--- src/rtl/bus_arbiter_rr_if.sv ---
// Grant/ack handshake bundle between the round-robin arbiter and the bus slave.
// The master modport is the arbiter side; the slave modport is the side that answers grants.
interface bus_arbiter_rr_if #(
  parameter int unsigned N_MASTERS = 4
) ();
  localparam int unsigned IDX_W = $clog2(N_MASTERS);

  logic [N_MASTERS-1:0] bus_req;
  logic                 bus_ack;
  logic [N_MASTERS-1:0] bus_grant;
  logic [IDX_W-1:0]     grant_idx;

  modport master (
    input  bus_req,
    input  bus_ack,
    output bus_grant,
    output grant_idx
  );

  modport slave (
    output bus_req,
    output bus_ack,
    input  bus_grant,
    input  grant_idx
  );
endinterface

--- src/rtl/bus_arbiter_rr.sv ---
// Round-robin bus arbiter with grant timeout, post-timeout recovery window and
// saturating completion/timeout counters. All outputs are registered.
module bus_arbiter_rr #(
  parameter int unsigned N_MASTERS      = 4,
  parameter int unsigned TIMEOUT        = 8,
  parameter int unsigned RECOVER_CYCLES = 4,
  parameter int unsigned CNT_W          = 16
) (
  input  logic             clk,
  input  logic             reset,
  bus_arbiter_rr_if.master bus,
  output logic             busy,
  output logic             timeout_err,
  output logic [CNT_W-1:0] done_count,
  output logic [CNT_W-1:0] timeout_count
);
  localparam int unsigned IDX_W    = $clog2(N_MASTERS);
  localparam int unsigned WAIT_MAX = (TIMEOUT > RECOVER_CYCLES) ? TIMEOUT : RECOVER_CYCLES;
  localparam int unsigned WAIT_W   = $clog2(WAIT_MAX);

  typedef enum logic [1:0] {
    IDLE    = 2'd0,
    GRANT   = 2'd1,
    RECOVER = 2'd2
  } state_t;

  state_t              state;
  logic [IDX_W-1:0]    ptr;
  logic [WAIT_W-1:0]   wait_cnt;
  logic [IDX_W-1:0]    sel;
  logic [IDX_W-1:0]    cand;
  logic                found;

  // First requesting master after the pointer, wrapping around.
  always_comb begin
    sel   = '0;
    cand  = '0;
    found = 1'b0;
    for (int unsigned k = 1; k <= N_MASTERS; k++) begin
      cand = IDX_W'((32'(ptr) + k) % N_MASTERS);
      if (!found && bus.bus_req[cand]) begin
        sel   = cand;
        found = 1'b1;
      end
    end
  end

  always_ff @(posedge clk or posedge reset) begin
    if (reset) begin
      state         <= IDLE;
      bus.bus_grant <= '0;
      bus.grant_idx <= '0;
      busy          <= 1'b0;
      timeout_err   <= 1'b0;
      done_count    <= '0;
      timeout_count <= '0;
      ptr           <= IDX_W'(N_MASTERS - 1);
      wait_cnt      <= '0;
    end else begin
      timeout_err <= 1'b0;
      case (state)
        IDLE: begin
          if (found) begin
            bus.bus_grant <= N_MASTERS'(1) << sel;
            bus.grant_idx <= sel;
            ptr           <= sel;
            busy          <= 1'b1;
            wait_cnt      <= '0;
            state         <= GRANT;
          end
        end
        GRANT: begin
          // Ack takes priority over a timeout landing in the same cycle.
          if (bus.bus_ack) begin
            bus.bus_grant <= '0;
            busy          <= 1'b0;
            if (done_count != '1) done_count <= done_count + CNT_W'(1);
            state         <= IDLE;
          end else if (wait_cnt == WAIT_W'(TIMEOUT - 1)) begin
            bus.bus_grant <= '0;
            busy          <= 1'b0;
            timeout_err   <= 1'b1;
            if (timeout_count != '1) timeout_count <= timeout_count + CNT_W'(1);
            wait_cnt      <= '0;
            state         <= RECOVER;
          end else begin
            wait_cnt <= wait_cnt + WAIT_W'(1);
          end
        end
        RECOVER: begin
          if (wait_cnt == WAIT_W'(RECOVER_CYCLES - 1)) begin
            wait_cnt <= '0;
            state    <= IDLE;
          end else begin
            wait_cnt <= wait_cnt + WAIT_W'(1);
          end
        end
        default: begin
          bus.bus_grant <= '0;
          busy          <= 1'b0;
          wait_cnt      <= '0;
          state         <= IDLE;
        end
      endcase
    end
  end
endmodule
--- src/flat_wrapper.sv ---
// flat-port wrapper written by rule: the top's interface ports become plain ports
module bus_arbiter_rr_flat 
#(
  parameter int unsigned N_MASTERS      = 4,
  parameter int unsigned TIMEOUT        = 8,
  parameter int unsigned RECOVER_CYCLES = 4,
  parameter int unsigned CNT_W          = 16
)
  (clk, reset, busy, timeout_err, done_count, timeout_count, bus_bus_req, bus_bus_ack, bus_bus_grant, bus_grant_idx);
  bus_arbiter_rr_if #(.N_MASTERS(N_MASTERS)) bus_i ();
  input  logic clk;
  input  logic reset;
  output logic busy;
  output logic timeout_err;
  output logic [CNT_W-1:0] done_count;
  output logic [CNT_W-1:0] timeout_count;
  input wire logic [$bits(bus_i.bus_req)-1:0] bus_bus_req;
  input wire logic [$bits(bus_i.bus_ack)-1:0] bus_bus_ack;
  output wire logic [$bits(bus_i.bus_grant)-1:0] bus_bus_grant;
  output wire logic [$bits(bus_i.grant_idx)-1:0] bus_grant_idx;
  assign bus_i.bus_req = bus_bus_req;
  assign bus_i.bus_ack = bus_bus_ack;
  assign bus_bus_grant = bus_i.bus_grant;
  assign bus_grant_idx = bus_i.grant_idx;
  bus_arbiter_rr #(.N_MASTERS(N_MASTERS), .TIMEOUT(TIMEOUT), .RECOVER_CYCLES(RECOVER_CYCLES), .CNT_W(CNT_W)) u_core (.clk(clk), .reset(reset), .bus(bus_i), .busy(busy), .timeout_err(timeout_err), .done_count(done_count), .timeout_count(timeout_count));
endmodule
--- config.mk ---
export PLATFORM = ihp-sg13g2
export DESIGN_NAME = bus_arbiter_rr_flat
export DESIGN_NICKNAME = d
export VERILOG_FILES = /design/src/rtl/bus_arbiter_rr_if.sv /design/src/rtl/bus_arbiter_rr.sv /design/src/flat_wrapper.sv
export SDC_FILE = /design/constraint.sdc
export NUM_CORES = 1
export LEC_CHECK = 0
export ABC_AREA = 1
export BUFFER_PORTS_ARGS = -buffer_cell sg13g2_buf_2
export CORE_MARGIN = 24
export CORE_UTILIZATION = 52
export CTS_BUF_LIST = sg13g2_buf_8
export DETAILED_ROUTE_END_ITERATION = 7
export GPL_TIMING_DRIVEN = 0
export MAX_ROUTING_LAYER = Metal4
export PLACE_DENSITY_LB_ADDON = 0.15
export SETUP_SLACK_MARGIN = 0.4
export SYNTH_ARGS = -nofsm -noshare
export SYNTH_HDL_FRONTEND = slang
export SYNTH_SLANG_ARGS = --single-unit
--- constraint.sdc ---
create_clock -name clk -period 5.57 [get_ports clk]
set_clock_uncertainty 0.2 [all_clocks]
set_input_delay 1.114 -clock clk [delete_from_list [all_inputs] [get_ports clk]]
set_output_delay 1.114 -clock clk [all_outputs]
set_load 0.02 [all_outputs]
--- ihp-sg13g2_excerpts/config.mk ---
# From ihp-sg13g2/config.mk (excerpt)
# The design's config.mk overrides what is set with ?=.
export DONT_USE_CELLS += \
sg13g2_lgcp_1 \
sg13g2_sighold \
sg13g2_slgcp_1 \
sg13g2_dfrbp_2
export MIN_ROUTING_LAYER    ?= Metal2
export MAX_ROUTING_LAYER    ?= Metal5
--- ihp-sg13g2_excerpts/tech.lef ---
# From ihp-sg13g2/lef/sg13g2_tech.lef (excerpt)
LAYER Metal2
  TYPE ROUTING ;
  DIRECTION VERTICAL ;
  PITCH 0.48 ;
  WIDTH 0.20 ;
END Metal2
LAYER Metal3
  TYPE ROUTING ;
  DIRECTION HORIZONTAL ;
  PITCH 0.42 ;
  WIDTH 0.20 ;
END Metal3
LAYER Metal4
  TYPE ROUTING ;
  DIRECTION VERTICAL ;
  PITCH 0.48 ;
  WIDTH 0.20 ;
END Metal4
LAYER Metal5
  TYPE ROUTING ;
  DIRECTION HORIZONTAL ;
  PITCH 0.42 ;
  WIDTH 0.20 ;
END Metal5
# From ihp-sg13g2/lef/sg13g2_stdcell.lef (excerpt)
SITE CoreSite
  CLASS CORE ;
  SIZE 0.48 BY 3.78 ;
END CoreSite
--- ihp-sg13g2_excerpts/setRC.tcl ---
# From ihp-sg13g2/setRC.tcl (excerpt)
# Resistance in kohm and capacitance in pF, per um of wire. Final timing uses extracted values instead.
set_layer_rc -layer Metal2 -resistance 2.53519E-03 -capacitance 1.69121E-04
set_layer_rc -layer Metal3 -resistance 1.54329E-03 -capacitance 1.82832E-04
set_layer_rc -layer Metal4 -resistance 6.31424E-04 -capacitance 1.66454E-04
set_layer_rc -layer Metal5 -resistance 6.84051E-04 -capacitance 8.57431E-05
set_wire_rc -signal -resistance 2.07259E-03 -capacitance 1.73072E-04
set_wire_rc -clock -resistance 2.48603E-03 -capacitance 1.44812E-04
--- ihp-sg13g2_excerpts/cells.lib ---
/* An excerpt, not the whole library; the values are those that the flow read. Cells: for some kinds
   of gate, the type with the most instances after synthesis. It also covers part of the worst setup
   path after synthesis. Some of that path's arcs have their delay table, in full. Of an arc's
   conditions, only those that set its delay on the path are kept. Everything else is left out. */
/* ihp-sg13g2/lib/sg13g2_stdcell_typ_1p20V_25C.lib */
library (sg13g2_stdcell_typ_1p20V_25C) {
  delay_model : table_lookup;
  capacitive_load_unit (1,pf);
  leakage_power_unit : "1pW";
  time_unit : "1ns";
  voltage_unit : "1V";
  nom_temperature : 25;
  nom_voltage : 1.2;
  operating_conditions (sg13g2_stdcell_typ_1p20V_25C) {
    process : 1;
    temperature : 25;
    voltage : 1.2;
  }
  lu_table_template (TIMING_DELAY_7x7ds1) {
    variable_1 : input_net_transition;
    variable_2 : total_output_net_capacitance;
  }
  cell (sg13g2_a21o_1) {
    area : 12.7008;
    pin (X) {
      direction : "output";
      function : "((A1*A2)+B1)";
      timing () {
        related_pin : "B1";
        timing_sense : positive_unate;
        timing_type : combinational;
        when : "(A1 * !A2)";
        cell_rise (TIMING_DELAY_7x7ds1) {
          index_1 ("0.0186, 0.0966, 0.174, 0.3294, 0.6408, 1.263, 2.5074");
          index_2 ("0.001, 0.0234, 0.039, 0.0648, 0.108, 0.18, 0.3");
          values ( \
            "0.0528939, 0.119182, 0.162454, 0.234033, 0.353477, 0.552233, 0.883901", \
            "0.0869486, 0.154797, 0.198204, 0.269648, 0.389098, 0.588219, 0.919637", \
            "0.1082, 0.178382, 0.221807, 0.293328, 0.412742, 0.611809, 0.94361", \
            "0.137853, 0.21279, 0.256154, 0.327663, 0.447181, 0.64617, 0.977618", \
            "0.178423, 0.263195, 0.306937, 0.377996, 0.497731, 0.696729, 1.02797", \
            "0.22932, 0.331993, 0.376173, 0.446838, 0.56613, 0.765371, 1.09687", \
            "0.294517, 0.42102, 0.470715, 0.5439, 0.663556, 0.86313, 1.19448" \
          );
        }
      }
    }
    pin (A1) {
      direction : "input";
      capacitance : 0.00271758;
    }
    pin (A2) {
      direction : "input";
      capacitance : 0.00280734;
    }
    pin (B1) {
      direction : "input";
      capacitance : 0.00263163;
    }
  }
  cell (sg13g2_dfrbpq_1) {
    area : 48.9888;
    cell_leakage_power : 510.516;
    pin (Q) {
      direction : "output";
      function : "IQ";
    }
    pin (CLK) {
      direction : "input";
      capacitance : 0.00276968;
    }
    pin (D) {
      direction : "input";
      capacitance : 0.00141962;
    }
    pin (RESET_B) {
      direction : "input";
      capacitance : 0.00508666;
    }
    ff (IQ,IQN) {
      clear : "RESET_B'";
      clocked_on : "CLK";
      next_state : "D";
    }
  }
  cell (sg13g2_inv_1) {
    area : 5.4432;
    cell_leakage_power : 63.0032;
    pin (Y) {
      direction : "output";
      function : "!(A)";
      timing () {
        related_pin : "A";
        timing_sense : negative_unate;
        timing_type : combinational;
        cell_fall (TIMING_DELAY_7x7ds1) {
          index_1 ("0.0186, 0.0966, 0.174, 0.3294, 0.6408, 1.263, 2.5074");
          index_2 ("0.001, 0.0234, 0.039, 0.0648, 0.108, 0.18, 0.3");
          values ( \
            "0.0198838, 0.0721482, 0.106608, 0.163526, 0.258838, 0.417664, 0.68239", \
            "0.0396842, 0.11785, 0.155482, 0.21366, 0.309006, 0.467732, 0.732414", \
            "0.0504068, 0.151895, 0.196172, 0.259858, 0.357974, 0.517016, 0.781368", \
            "0.0639681, 0.20284, 0.259958, 0.33725, 0.447722, 0.613551, 0.87889", \
            "0.0825663, 0.278092, 0.355484, 0.457674, 0.59548, 0.788178, 1.07181", \
            "0.10692, 0.382434, 0.493138, 0.633677, 0.820791, 1.06594, 1.40599", \
            "0.138582, 0.518518, 0.678865, 0.883179, 1.1421, 1.4823, 1.92415" \
          );
        }
      }
    }
    pin (A) {
      direction : "input";
      capacitance : 0.00286745;
    }
  }
  cell (sg13g2_nand2_1) {
    area : 7.2576;
    cell_leakage_power : 81.2456;
    pin (Y) {
      direction : "output";
      function : "!(A*B)";
    }
    pin (A) {
      direction : "input";
      capacitance : 0.00288593;
    }
    pin (B) {
      direction : "input";
      capacitance : 0.00297812;
    }
  }
  cell (sg13g2_nor2_1) {
    area : 7.2576;
    cell_leakage_power : 82.9235;
    pin (Y) {
      direction : "output";
      function : "!(A+B)";
      timing () {
        related_pin : "B";
        timing_sense : negative_unate;
        timing_type : combinational;
        cell_rise (TIMING_DELAY_7x7ds1) {
          index_1 ("0.0186, 0.0966, 0.174, 0.3294, 0.6408, 1.263, 2.5074");
          index_2 ("0.001, 0.0234, 0.039, 0.0648, 0.108, 0.18, 0.3");
          values ( \
            "0.0354437, 0.167884, 0.257977, 0.406183, 0.654438, 1.06774, 1.75696", \
            "0.0583183, 0.203188, 0.293381, 0.442158, 0.690831, 1.10461, 1.79402", \
            "0.0706742, 0.236449, 0.327929, 0.476635, 0.725244, 1.14, 1.82824", \
            "0.0875366, 0.294866, 0.395804, 0.54924, 0.798443, 1.21217, 1.90141", \
            "0.110238, 0.382659, 0.507416, 0.682432, 0.944948, 1.36212, 2.05097", \
            "0.139966, 0.503209, 0.664244, 0.885028, 1.19355, 1.64636, 2.34522", \
            "0.178398, 0.659607, 0.878351, 1.16965, 1.5666, 2.11326, 2.89652" \
          );
        }
      }
    }
    pin (A) {
      direction : "input";
      capacitance : 0.00304068;
    }
    pin (B) {
      direction : "input";
      capacitance : 0.00291906;
    }
  }
  cell (sg13g2_o21ai_1) {
    area : 9.072;
    cell_leakage_power : 126.64;
    pin (Y) {
      direction : "output";
      function : "!((A1+A2)*B1)";
    }
    pin (A1) {
      direction : "input";
      capacitance : 0.00337155;
    }
    pin (A2) {
      direction : "input";
      capacitance : 0.0033406;
    }
    pin (B1) {
      direction : "input";
      capacitance : 0.00320963;
    }
  }
}
# Word-level counts from Yosys, hierarchy flattened
# Index checks and enable logic that the tools add are counted.
dict set report classes {
  addsub 7
  order_cmp 4
  n_eq_ne 10
  n_shift 1
  n_mux 37
  bitwise 2
  reduce_logical 13
}
# operator n
set op_table {}
lappend op_table {{16-bit by 1-bit adder with 16-bit output, second input constant} 2}
lappend op_table {{16-bit != test, second input constant} 2}
lappend op_table {{2-bit two-way mux} 8}
lappend op_table {{1-bit two-way mux} 14}
lappend op_table {{2-bit by 3-bit less-than comparator with 1-bit output, second input constant} 4}
lappend op_table {{3-bit two-way mux} 4}
lappend op_table {{4-bit two-way mux} 3}
lappend op_table {{4-bit case mux with 3 select lines} 1}
lappend op_table {{3-bit case mux with 3 select lines} 1}
lappend op_table {{3-bit AND reduction} 3}
lappend op_table {{1-bit binary-select mux with 2-bit select} 4}
lappend op_table {{2-bit case mux with 3 select lines} 1}
lappend op_table {{2-bit by 1-bit adder with 2-bit output, second input constant} 2}
lappend op_table {{2-bit adder, second input constant} 2}
lappend op_table {{2-bit by 1-bit != test with 1-bit output, second input constant} 2}
lappend op_table {{2-bit AND reduction} 2}
lappend op_table {{4-bit AND reduction} 1}
lappend op_table {{1-bit by 2-bit left shift with 4-bit output, first input constant} 1}
lappend op_table {{3-bit by 1-bit adder with 3-bit output, second input constant} 1}
lappend op_table {{3-bit by 2-bit equality test with 1-bit output, second input constant} 1}
lappend op_table {{3-bit equality test, second input constant} 1}
lappend op_table {{1-bit logical AND} 3}
lappend op_table {{1-bit logical NOT} 3}
lappend op_table {{3-bit by 2-bit != test with 1-bit output, second input constant} 1}
lappend op_table {{6 further kinds} 7}
dict set report word_totals {
  reg_bits 47
  inputBits 7
  out_inout_bits 40
}

# Longest topological paths before layout
dict set report depth {
  depth_word 16
  mapped_depth 15
  depth_no_buf 15
}

# Least setup slack after synthesis
# Ideal clock, no wire load.
dict set report synth_timing {
  path_type {input to register}
  startpoint {input bus_bus_req[3]}
  endpoint {register, netlist name u_core.bus.grant_idx[1]}
  arrival_time_ns 1.961
  required_ns 5.253
  setup_slack_ns 3.292
  path_stages 9
  n_path_buf 0
  cell_sequence {inv_1 > o21ai_1 > nor2_1 > nand3_1 > nand3_1 > nor2_1 > inv_1 > nor2_1 > a21o_1}
}
dict set report synth_between {
  elab_chain_len 13
  word_cells_on_any_way 23
  classes_between {mux: 16; reduce/logical: 7}
}
# element line
set synth_rtl {}
lappend synth_rtl {{start: declaration} flat_wrapper.sv:17} ;# input wire logic [$bits(bus_i.bus_req)-1:0] bus_bus_req;
lappend synth_rtl {{1-bit binary-select mux with 2-bit select} bus_arbiter_rr.sv:41} ;# if (!found && bus.bus_req[cand]) begin
lappend synth_rtl {{1-bit two-way mux (implied by the code)} bus_arbiter_rr.sv:41}
lappend synth_rtl {{1-bit two-way mux} bus_arbiter_rr.sv:41}
lappend synth_rtl {{1-bit logical NOT} bus_arbiter_rr.sv:41}
lappend synth_rtl {{1-bit logical AND} bus_arbiter_rr.sv:41}
lappend synth_rtl {{1-bit two-way mux} bus_arbiter_rr.sv:41}
lappend synth_rtl {{1-bit logical NOT} bus_arbiter_rr.sv:41}
lappend synth_rtl {{1-bit logical AND} bus_arbiter_rr.sv:41}
lappend synth_rtl {{1-bit two-way mux} bus_arbiter_rr.sv:41}
lappend synth_rtl {{1-bit logical NOT} bus_arbiter_rr.sv:41}
lappend synth_rtl {{1-bit logical AND} bus_arbiter_rr.sv:41}
lappend synth_rtl {{1-bit two-way mux} bus_arbiter_rr.sv:41}
lappend synth_rtl {{2-bit AND reduction (no line)} --}
# Several ways; a longest one is shown, not always the timed one. The select of a mux whose other input is x is not followed.
# A chain may end at the register's enable or synchronous reset.

# Worst setup path after layout
dict set report layout_timing {
  startpoint {input bus_bus_req[3]}
  endpoint {register, netlist name u_core.bus.grant_idx[1]}
}
dict set report layout_between {
  elab_chain_len 13
  word_cells_on_any_way 23
  classes_between {mux: 16; reduce/logical: 7}
}
# element line
set layout_rtl {}
lappend layout_rtl {{1-bit binary-select mux with 2-bit select} bus_arbiter_rr.sv:41}
lappend layout_rtl {{1-bit two-way mux (implied by the code)} bus_arbiter_rr.sv:41}
lappend layout_rtl {{1-bit two-way mux} bus_arbiter_rr.sv:41}
lappend layout_rtl {{1-bit logical NOT} bus_arbiter_rr.sv:41}
lappend layout_rtl {{1-bit logical AND} bus_arbiter_rr.sv:41}
lappend layout_rtl {{1-bit two-way mux} bus_arbiter_rr.sv:41}
lappend layout_rtl {{1-bit logical NOT} bus_arbiter_rr.sv:41}
lappend layout_rtl {{1-bit logical AND} bus_arbiter_rr.sv:41}
lappend layout_rtl {{1-bit two-way mux} bus_arbiter_rr.sv:41}
lappend layout_rtl {{1-bit logical NOT} bus_arbiter_rr.sv:41}
lappend layout_rtl {{1-bit logical AND} bus_arbiter_rr.sv:41}
lappend layout_rtl {{1-bit two-way mux} bus_arbiter_rr.sv:41}
lappend layout_rtl {{2-bit AND reduction (no line)} --}
# Several ways; a longest one is shown, not always the timed one. The select of a mux whose other input is x is not followed.

# Cells and area after synthesis, for the excerpt's cell types
# cell_type n total_area_um2
set synth_cell_usage {}
lappend synth_cell_usage {nand2_1 75 544.3}
lappend synth_cell_usage {dfrbpq_1 47 2302.5}
lappend synth_cell_usage {inv_1 40 217.7}
lappend synth_cell_usage {nor2_1 35 254.0}
lappend synth_cell_usage {o21ai_1 14 127.0}
lappend synth_cell_usage {a21o_1 3 38.1}
lappend synth_cell_usage {{other types (20)} 108 1157.5}
lappend synth_cell_usage {{all cells} 322 4641.2}

# Cell delays on the worst setup path before layout
# Ideal clock, no wire load.
dict set report synth_path_start {
  path_type {input to register}
  port_arrival_ns 1.1140
}
# cell_type arc edges input_transition_ns fanout load_pF arc_delay_ns
set synth_arcs {}
lappend synth_arcs {inv_1 A->Y rise->fall 0.0000 2 0.0062 0.0258}
lappend synth_arcs {o21ai_1 A2->Y fall->rise 0.0218 2 0.0056 0.0919}
lappend synth_arcs {nor2_1 A->Y rise->fall 0.0967 2 0.0051 0.0647}
lappend synth_arcs {nand3_1 B->Y fall->rise 0.0416 2 0.0058 0.0524}
lappend synth_arcs {nand3_1 A->Y rise->fall 0.0461 6 0.0172 0.1543}
lappend synth_arcs {nor2_1 B->Y fall->rise 0.1638 6 0.0183 0.1952}
lappend synth_arcs {inv_1 A->Y rise->fall 0.1822 4 0.0117 0.1004}
lappend synth_arcs {nor2_1 A->Y fall->rise 0.0721 2 0.0056 0.0864}
lappend synth_arcs {a21o_1 B1->X rise->rise 0.0697 1 0.0014 0.0764}
dict set report synth_capture {
  arrival_time_ns 1.9614
  required_ns 5.2530
  setup_slack_ns 3.2916
}

==> Flow_metrics.wiki <==
{| class="wikitable"
! Metric !! Value
|-
| Antenna viol nets, final || 0
|-
| Number of rows created at floorplan || 24
|-
| Core Box Area || approximately 0.0085 mm^2
|-
| Inserted tap cell count || 0
|-
| Post-CTS setup-driven buffer insertion count || 0
|-
| Required time of the critical path || roughly 5.4 ns
|-
| Signal arrival time at the worst endpoint || 2.27 ns
|-
| Clock transition at the registers of the reported paths || ~0.030 ns
|-
| Half-perimeter wire length after placement || 6560 um
|-
| Result of the run || finished clean
|-
| Tightest Hold Check Type || register to register
|-
| Leak Pwr || between 200 and 250 nW
|-
| Setup crit end kind || register
|-
| Fill cell instance count of the final layout || 446
|-
| Peak VDD IR || roughly 4500 uV
|-
| Post-detailed-route wirelength per cell || 20.4 um
|-
| Hold path start || u_core.bus.bus_grant[1]
|-
| Metal4 routed wirelength || ~270 um
|-
| Worst slew margin || about nine tenths
|-
| Clock buffer count from CTS || 9
|-
| Critical setup path kind || input pin to register
|-
| Number of max-fanout violations in the final report || 0
|-
| CTS max path bufs || 2
|-
| Clk Tree Root Cell || sg13g2_buf_8
|-
| RSZ-0062 raised after global routing || false
|-
| Final worst path period share || about 43%
|-
| Routed wire length || around 8100 um
|-
| Die width || around 140 um
|-
| Internal Pwr Total || 0.759 mW
|-
| Sum Neg Setup Slack || 0 ns
|-
| Maximum level of the CTS H-tree || 3
|-
| Largest net degree at the start of global routing || 9
|-
| Grt total ovfl || 0
|-
| Worst path setup slack after routing || between 3 and 4 ns
|-
| Worst setup timing slack at the placement stage || 2.96 ns
|-
| Hold buffer count at cts || 0
|-
| Synth Register Bits || 47
|-
| Part of the power in registers || approximately 56%
|-
| Reg-to-Reg Start || u_core.timeout_count[1]
|-
| Number of placed I/O pins || 47
|-
| Die Footprint || 0.0203 mm^2
|-
| Number of global-route vias before repair || around 2.3k
|-
| Slew at the pin closest to its max-slew limit || 0.247 ns
|-
| Number of vias after detailed routing || ~2.2k
|-
| Starting Density || a little over half
|-
| Syn Inst Count || 322
|-
| Detailed Route Iter0 Violations || 160
|-
| Last weighted congestion value of the routability-driven placer || ~0.6
|-
| Pwr dens || roughly 190 mW/mm^2
|-
| Utilization after layout || between 60% and 70%
|-
| P_sw || ~0.27 mW
|-
| Vertical extent of the die || around 140 um
|-
| Number of gates resized after cts || 0
|-
| Total standard cell area after synthesis || roughly 0.0046 mm^2
|-
| Wire length of the first global-routing pass || ~13000 um
|-
| Remaining routing DRC violations || 0
|-
| Post-Synthesis Net Count || around 330
|-
| Count of different cell masters after synthesis || 26
|-
| Total inserted antenna cells || 0
|-
| Total iterations of the first detailed-routing run || 4
|-
| Fraction of power spent switching nets || roughly 26%
|-
| Worst setup path startpoint || bus_bus_req[3]
|-
| Final slew viol count || 0
|-
| Total GRT Usage || 8.21%
|-
| Combinational share of power || 24.1%
|-
| Post-route Metal2 wirelength || 4220 um
|-
| Metal3 layer wire length in the routed design || roughly 3600 um
|-
| Later-pin clock latency in the skew report || roughly 0.17 ns
|-
| Final net count || between 400 and 500
|-
| Min Clock Period, post-route || roughly 2.4 ns
|-
| Fraction of layout instances using a drive strength above 1 || between 20% and 30%
|-
| Maximum frequency from static timing analysis || a little over 400 MHz
|-
| Number of vias per cell || roughly 5.5
|-
| Number of warnings issued by yosys || 1
|-
| Area Growth Syn to Fin || 16.5%
|-
| Number of max-cap violations || 0
|-
| Highest fanout seen on the critical path || 6
|-
| Power Total || roughly 1.0 mW
|-
| Initial antenna violation count || 0
|-
| Setup-violating endpoint count in the final report || 0
|-
| CTS tree || done
|-
| Worst Hold Slack || between 0.09 and 0.1 ns
|-
| Clk sink count || 47
|-
| Element type at the critical path start || input pin
|-
| Sequential area share after synthesis || 49.6%
|-
| Average cell area after synthesis || ~14 um^2
|-
| Reg-to-reg slack, setup || between 3 and 4 ns
|-
| IO Port Bufs || 46
|-
| Proportion of power drawn by the clock network || 19.5%
|-
| Fin. Hold Viols || 0
|}
==> final cells by class <==
cell class,count,area [um^2],share of cell area [%]
Sequential cell,47,2300,42.6
Multi-Input combinational cell,228,2040,37.8
Timing Repair Buffer,64,548,10.1
Inverter,40,218,4.03
Clock buffer,9,212,3.93
Buffer,7,78.0,1.44
Clock inverter,1,5.44,0.101
==> power groups by stage <==
stage          logic [mW]  clock network (mW)  registers (mW)
5_1_grt             0.287               0.218           0.586
4_1_cts             0.253               0.204           0.579
3_3_place_gp        0.243                   0           0.582
2_1_floorplan       0.158                   0           0.599
6_report            0.247               0.200           0.578
3_5_place_dp        0.252                   0           0.583
==> cells in the final DEF (no fill, tap or decap) <==
cell type and instances:
sg13g2_nand2_1 75, sg13g2_buf_2 48, sg13g2_dfrbpq_1 47, sg13g2_inv_1 41, sg13g2_nor2_1 35, sg13g2_nand3_1 32
sg13g2_buf_1 21, sg13g2_nand2_2 15, sg13g2_o21ai_1 14, sg13g2_a21oi_1 10, sg13g2_buf_8 10, sg13g2_xor2_1 8
sg13g2_xnor2_1 8, sg13g2_nor3_1 6, sg13g2_nor2b_2 4, sg13g2_nor3_2 3, sg13g2_nor2b_1 3, sg13g2_and2_1 3
sg13g2_a21o_1 3, sg13g2_nand4_1 2, sg13g2_nand2b_1 2, sg13g2_a22oi_1 2, sg13g2_buf_4 1, sg13g2_nor4_1 1
sg13g2_nand3b_1 1, sg13g2_or2_1 1
==> state kept, by name, summed over array words and instances (netlist names) <==
register	flops
u_core.bus.bus_grant	4
u_core.bus.grant_idx	2
u_core.busy	1
u_core.done_count	16
u_core.ptr	2
u_core.state	2
u_core.timeout_count	16
u_core.timeout_err	1
u_core.wait_cnt	3
==> cell families after synthesis <==
group | share of synthesized area (%)
AND/OR/NAND/NOR | 33.0
flip-flops | 49.6
buffers and inverters | 6.37
AO/OA/AOI/OAI | 5.98
XOR/XNOR | 5.00
==> synth_stat cells <==
cell type / count / area share [%]
sg13g2_buf_4: 1 / 0.31
sg13g2_or2_1: 1 / 0.20
sg13g2_dfrbpq_1: 47 / 50
sg13g2_nor2b_1: 3 / 0.59
sg13g2_buf_1: 3 / 0.47
sg13g2_nand2_2: 15 / 3.5
sg13g2_nand2b_1: 2 / 0.39
sg13g2_nand3_1: 32 / 6.3
sg13g2_nor4_1: 1 / 0.23
sg13g2_and2_1: 3 / 0.59
sg13g2_nor2_1: 35 / 5.5
sg13g2_a21o_1: 3 / 0.82
sg13g2_buf_8: 1 / 0.51
sg13g2_nor3_1: 6 / 1.2
sg13g2_inv_1: 40 / 4.7
sg13g2_nand4_1: 2 / 0.47
sg13g2_a22oi_1: 2 / 0.47
sg13g2_nand3b_1: 1 / 0.27
sg13g2_o21ai_1: 14 / 2.7
sg13g2_a21oi_1: 10 / 2.0
sg13g2_nor3_2: 3 / 1.1
sg13g2_nand2_1: 75 / 12
sg13g2_xnor2_1: 8 / 2.5
sg13g2_nor2b_2: 4 / 1.1
sg13g2_buf_2: 2 / 0.39
sg13g2_xor2_1: 8 / 2.5
==> layer usage <==
| layer | GRT usage (%) | vias to the layer above | part of all wire, % |
|---|---|---|---|
| Metal1 | - | 1206 | - |
| Metal5 | - | - | 0 |
| Metal3 | 9.21 | 45 | 44 |
| Metal4 | 0 | 0 | 3.3 |
| Metal2 | 15.1 | 912 | 52 |
==> stage by stage <==
step                      instance area (um^2)  std cells
after floorplan                           4640        322
after global placement                    5060        368
after detailed placement                  5190        386
after CTS                                 5410        396
after global routing                      5410        396
final                                     5410        396
==> path summary, 6_finish.rpt <==
path                                             to  cells past startpoint
min reg2reg                 u_core.bus.bus_grant[1]                      2
min                         u_core.bus.bus_grant[1]                      2
max reg2reg                u_core.timeout_count[10]                     16
min in group asynchronous      u_core.done_count[8]                      3
max                         u_core.bus.grant_idx[1]                     10
max in group asynchronous     u_core.done_count[11]                      4
==> critical path, stage by stage <==
cell and delay (ns):
sg13g2_buf_2 0.05, sg13g2_inv_1 0.04, sg13g2_o21ai_1 0.13, sg13g2_nor2_1 0.09
sg13g2_nand3_1 0.06, sg13g2_nand3_1 0.20, sg13g2_nor2_1 0.25, sg13g2_inv_1 0.13
sg13g2_nor2_1 0.11, sg13g2_a21o_1 0.09
Power figures use the tool's default switching activity.
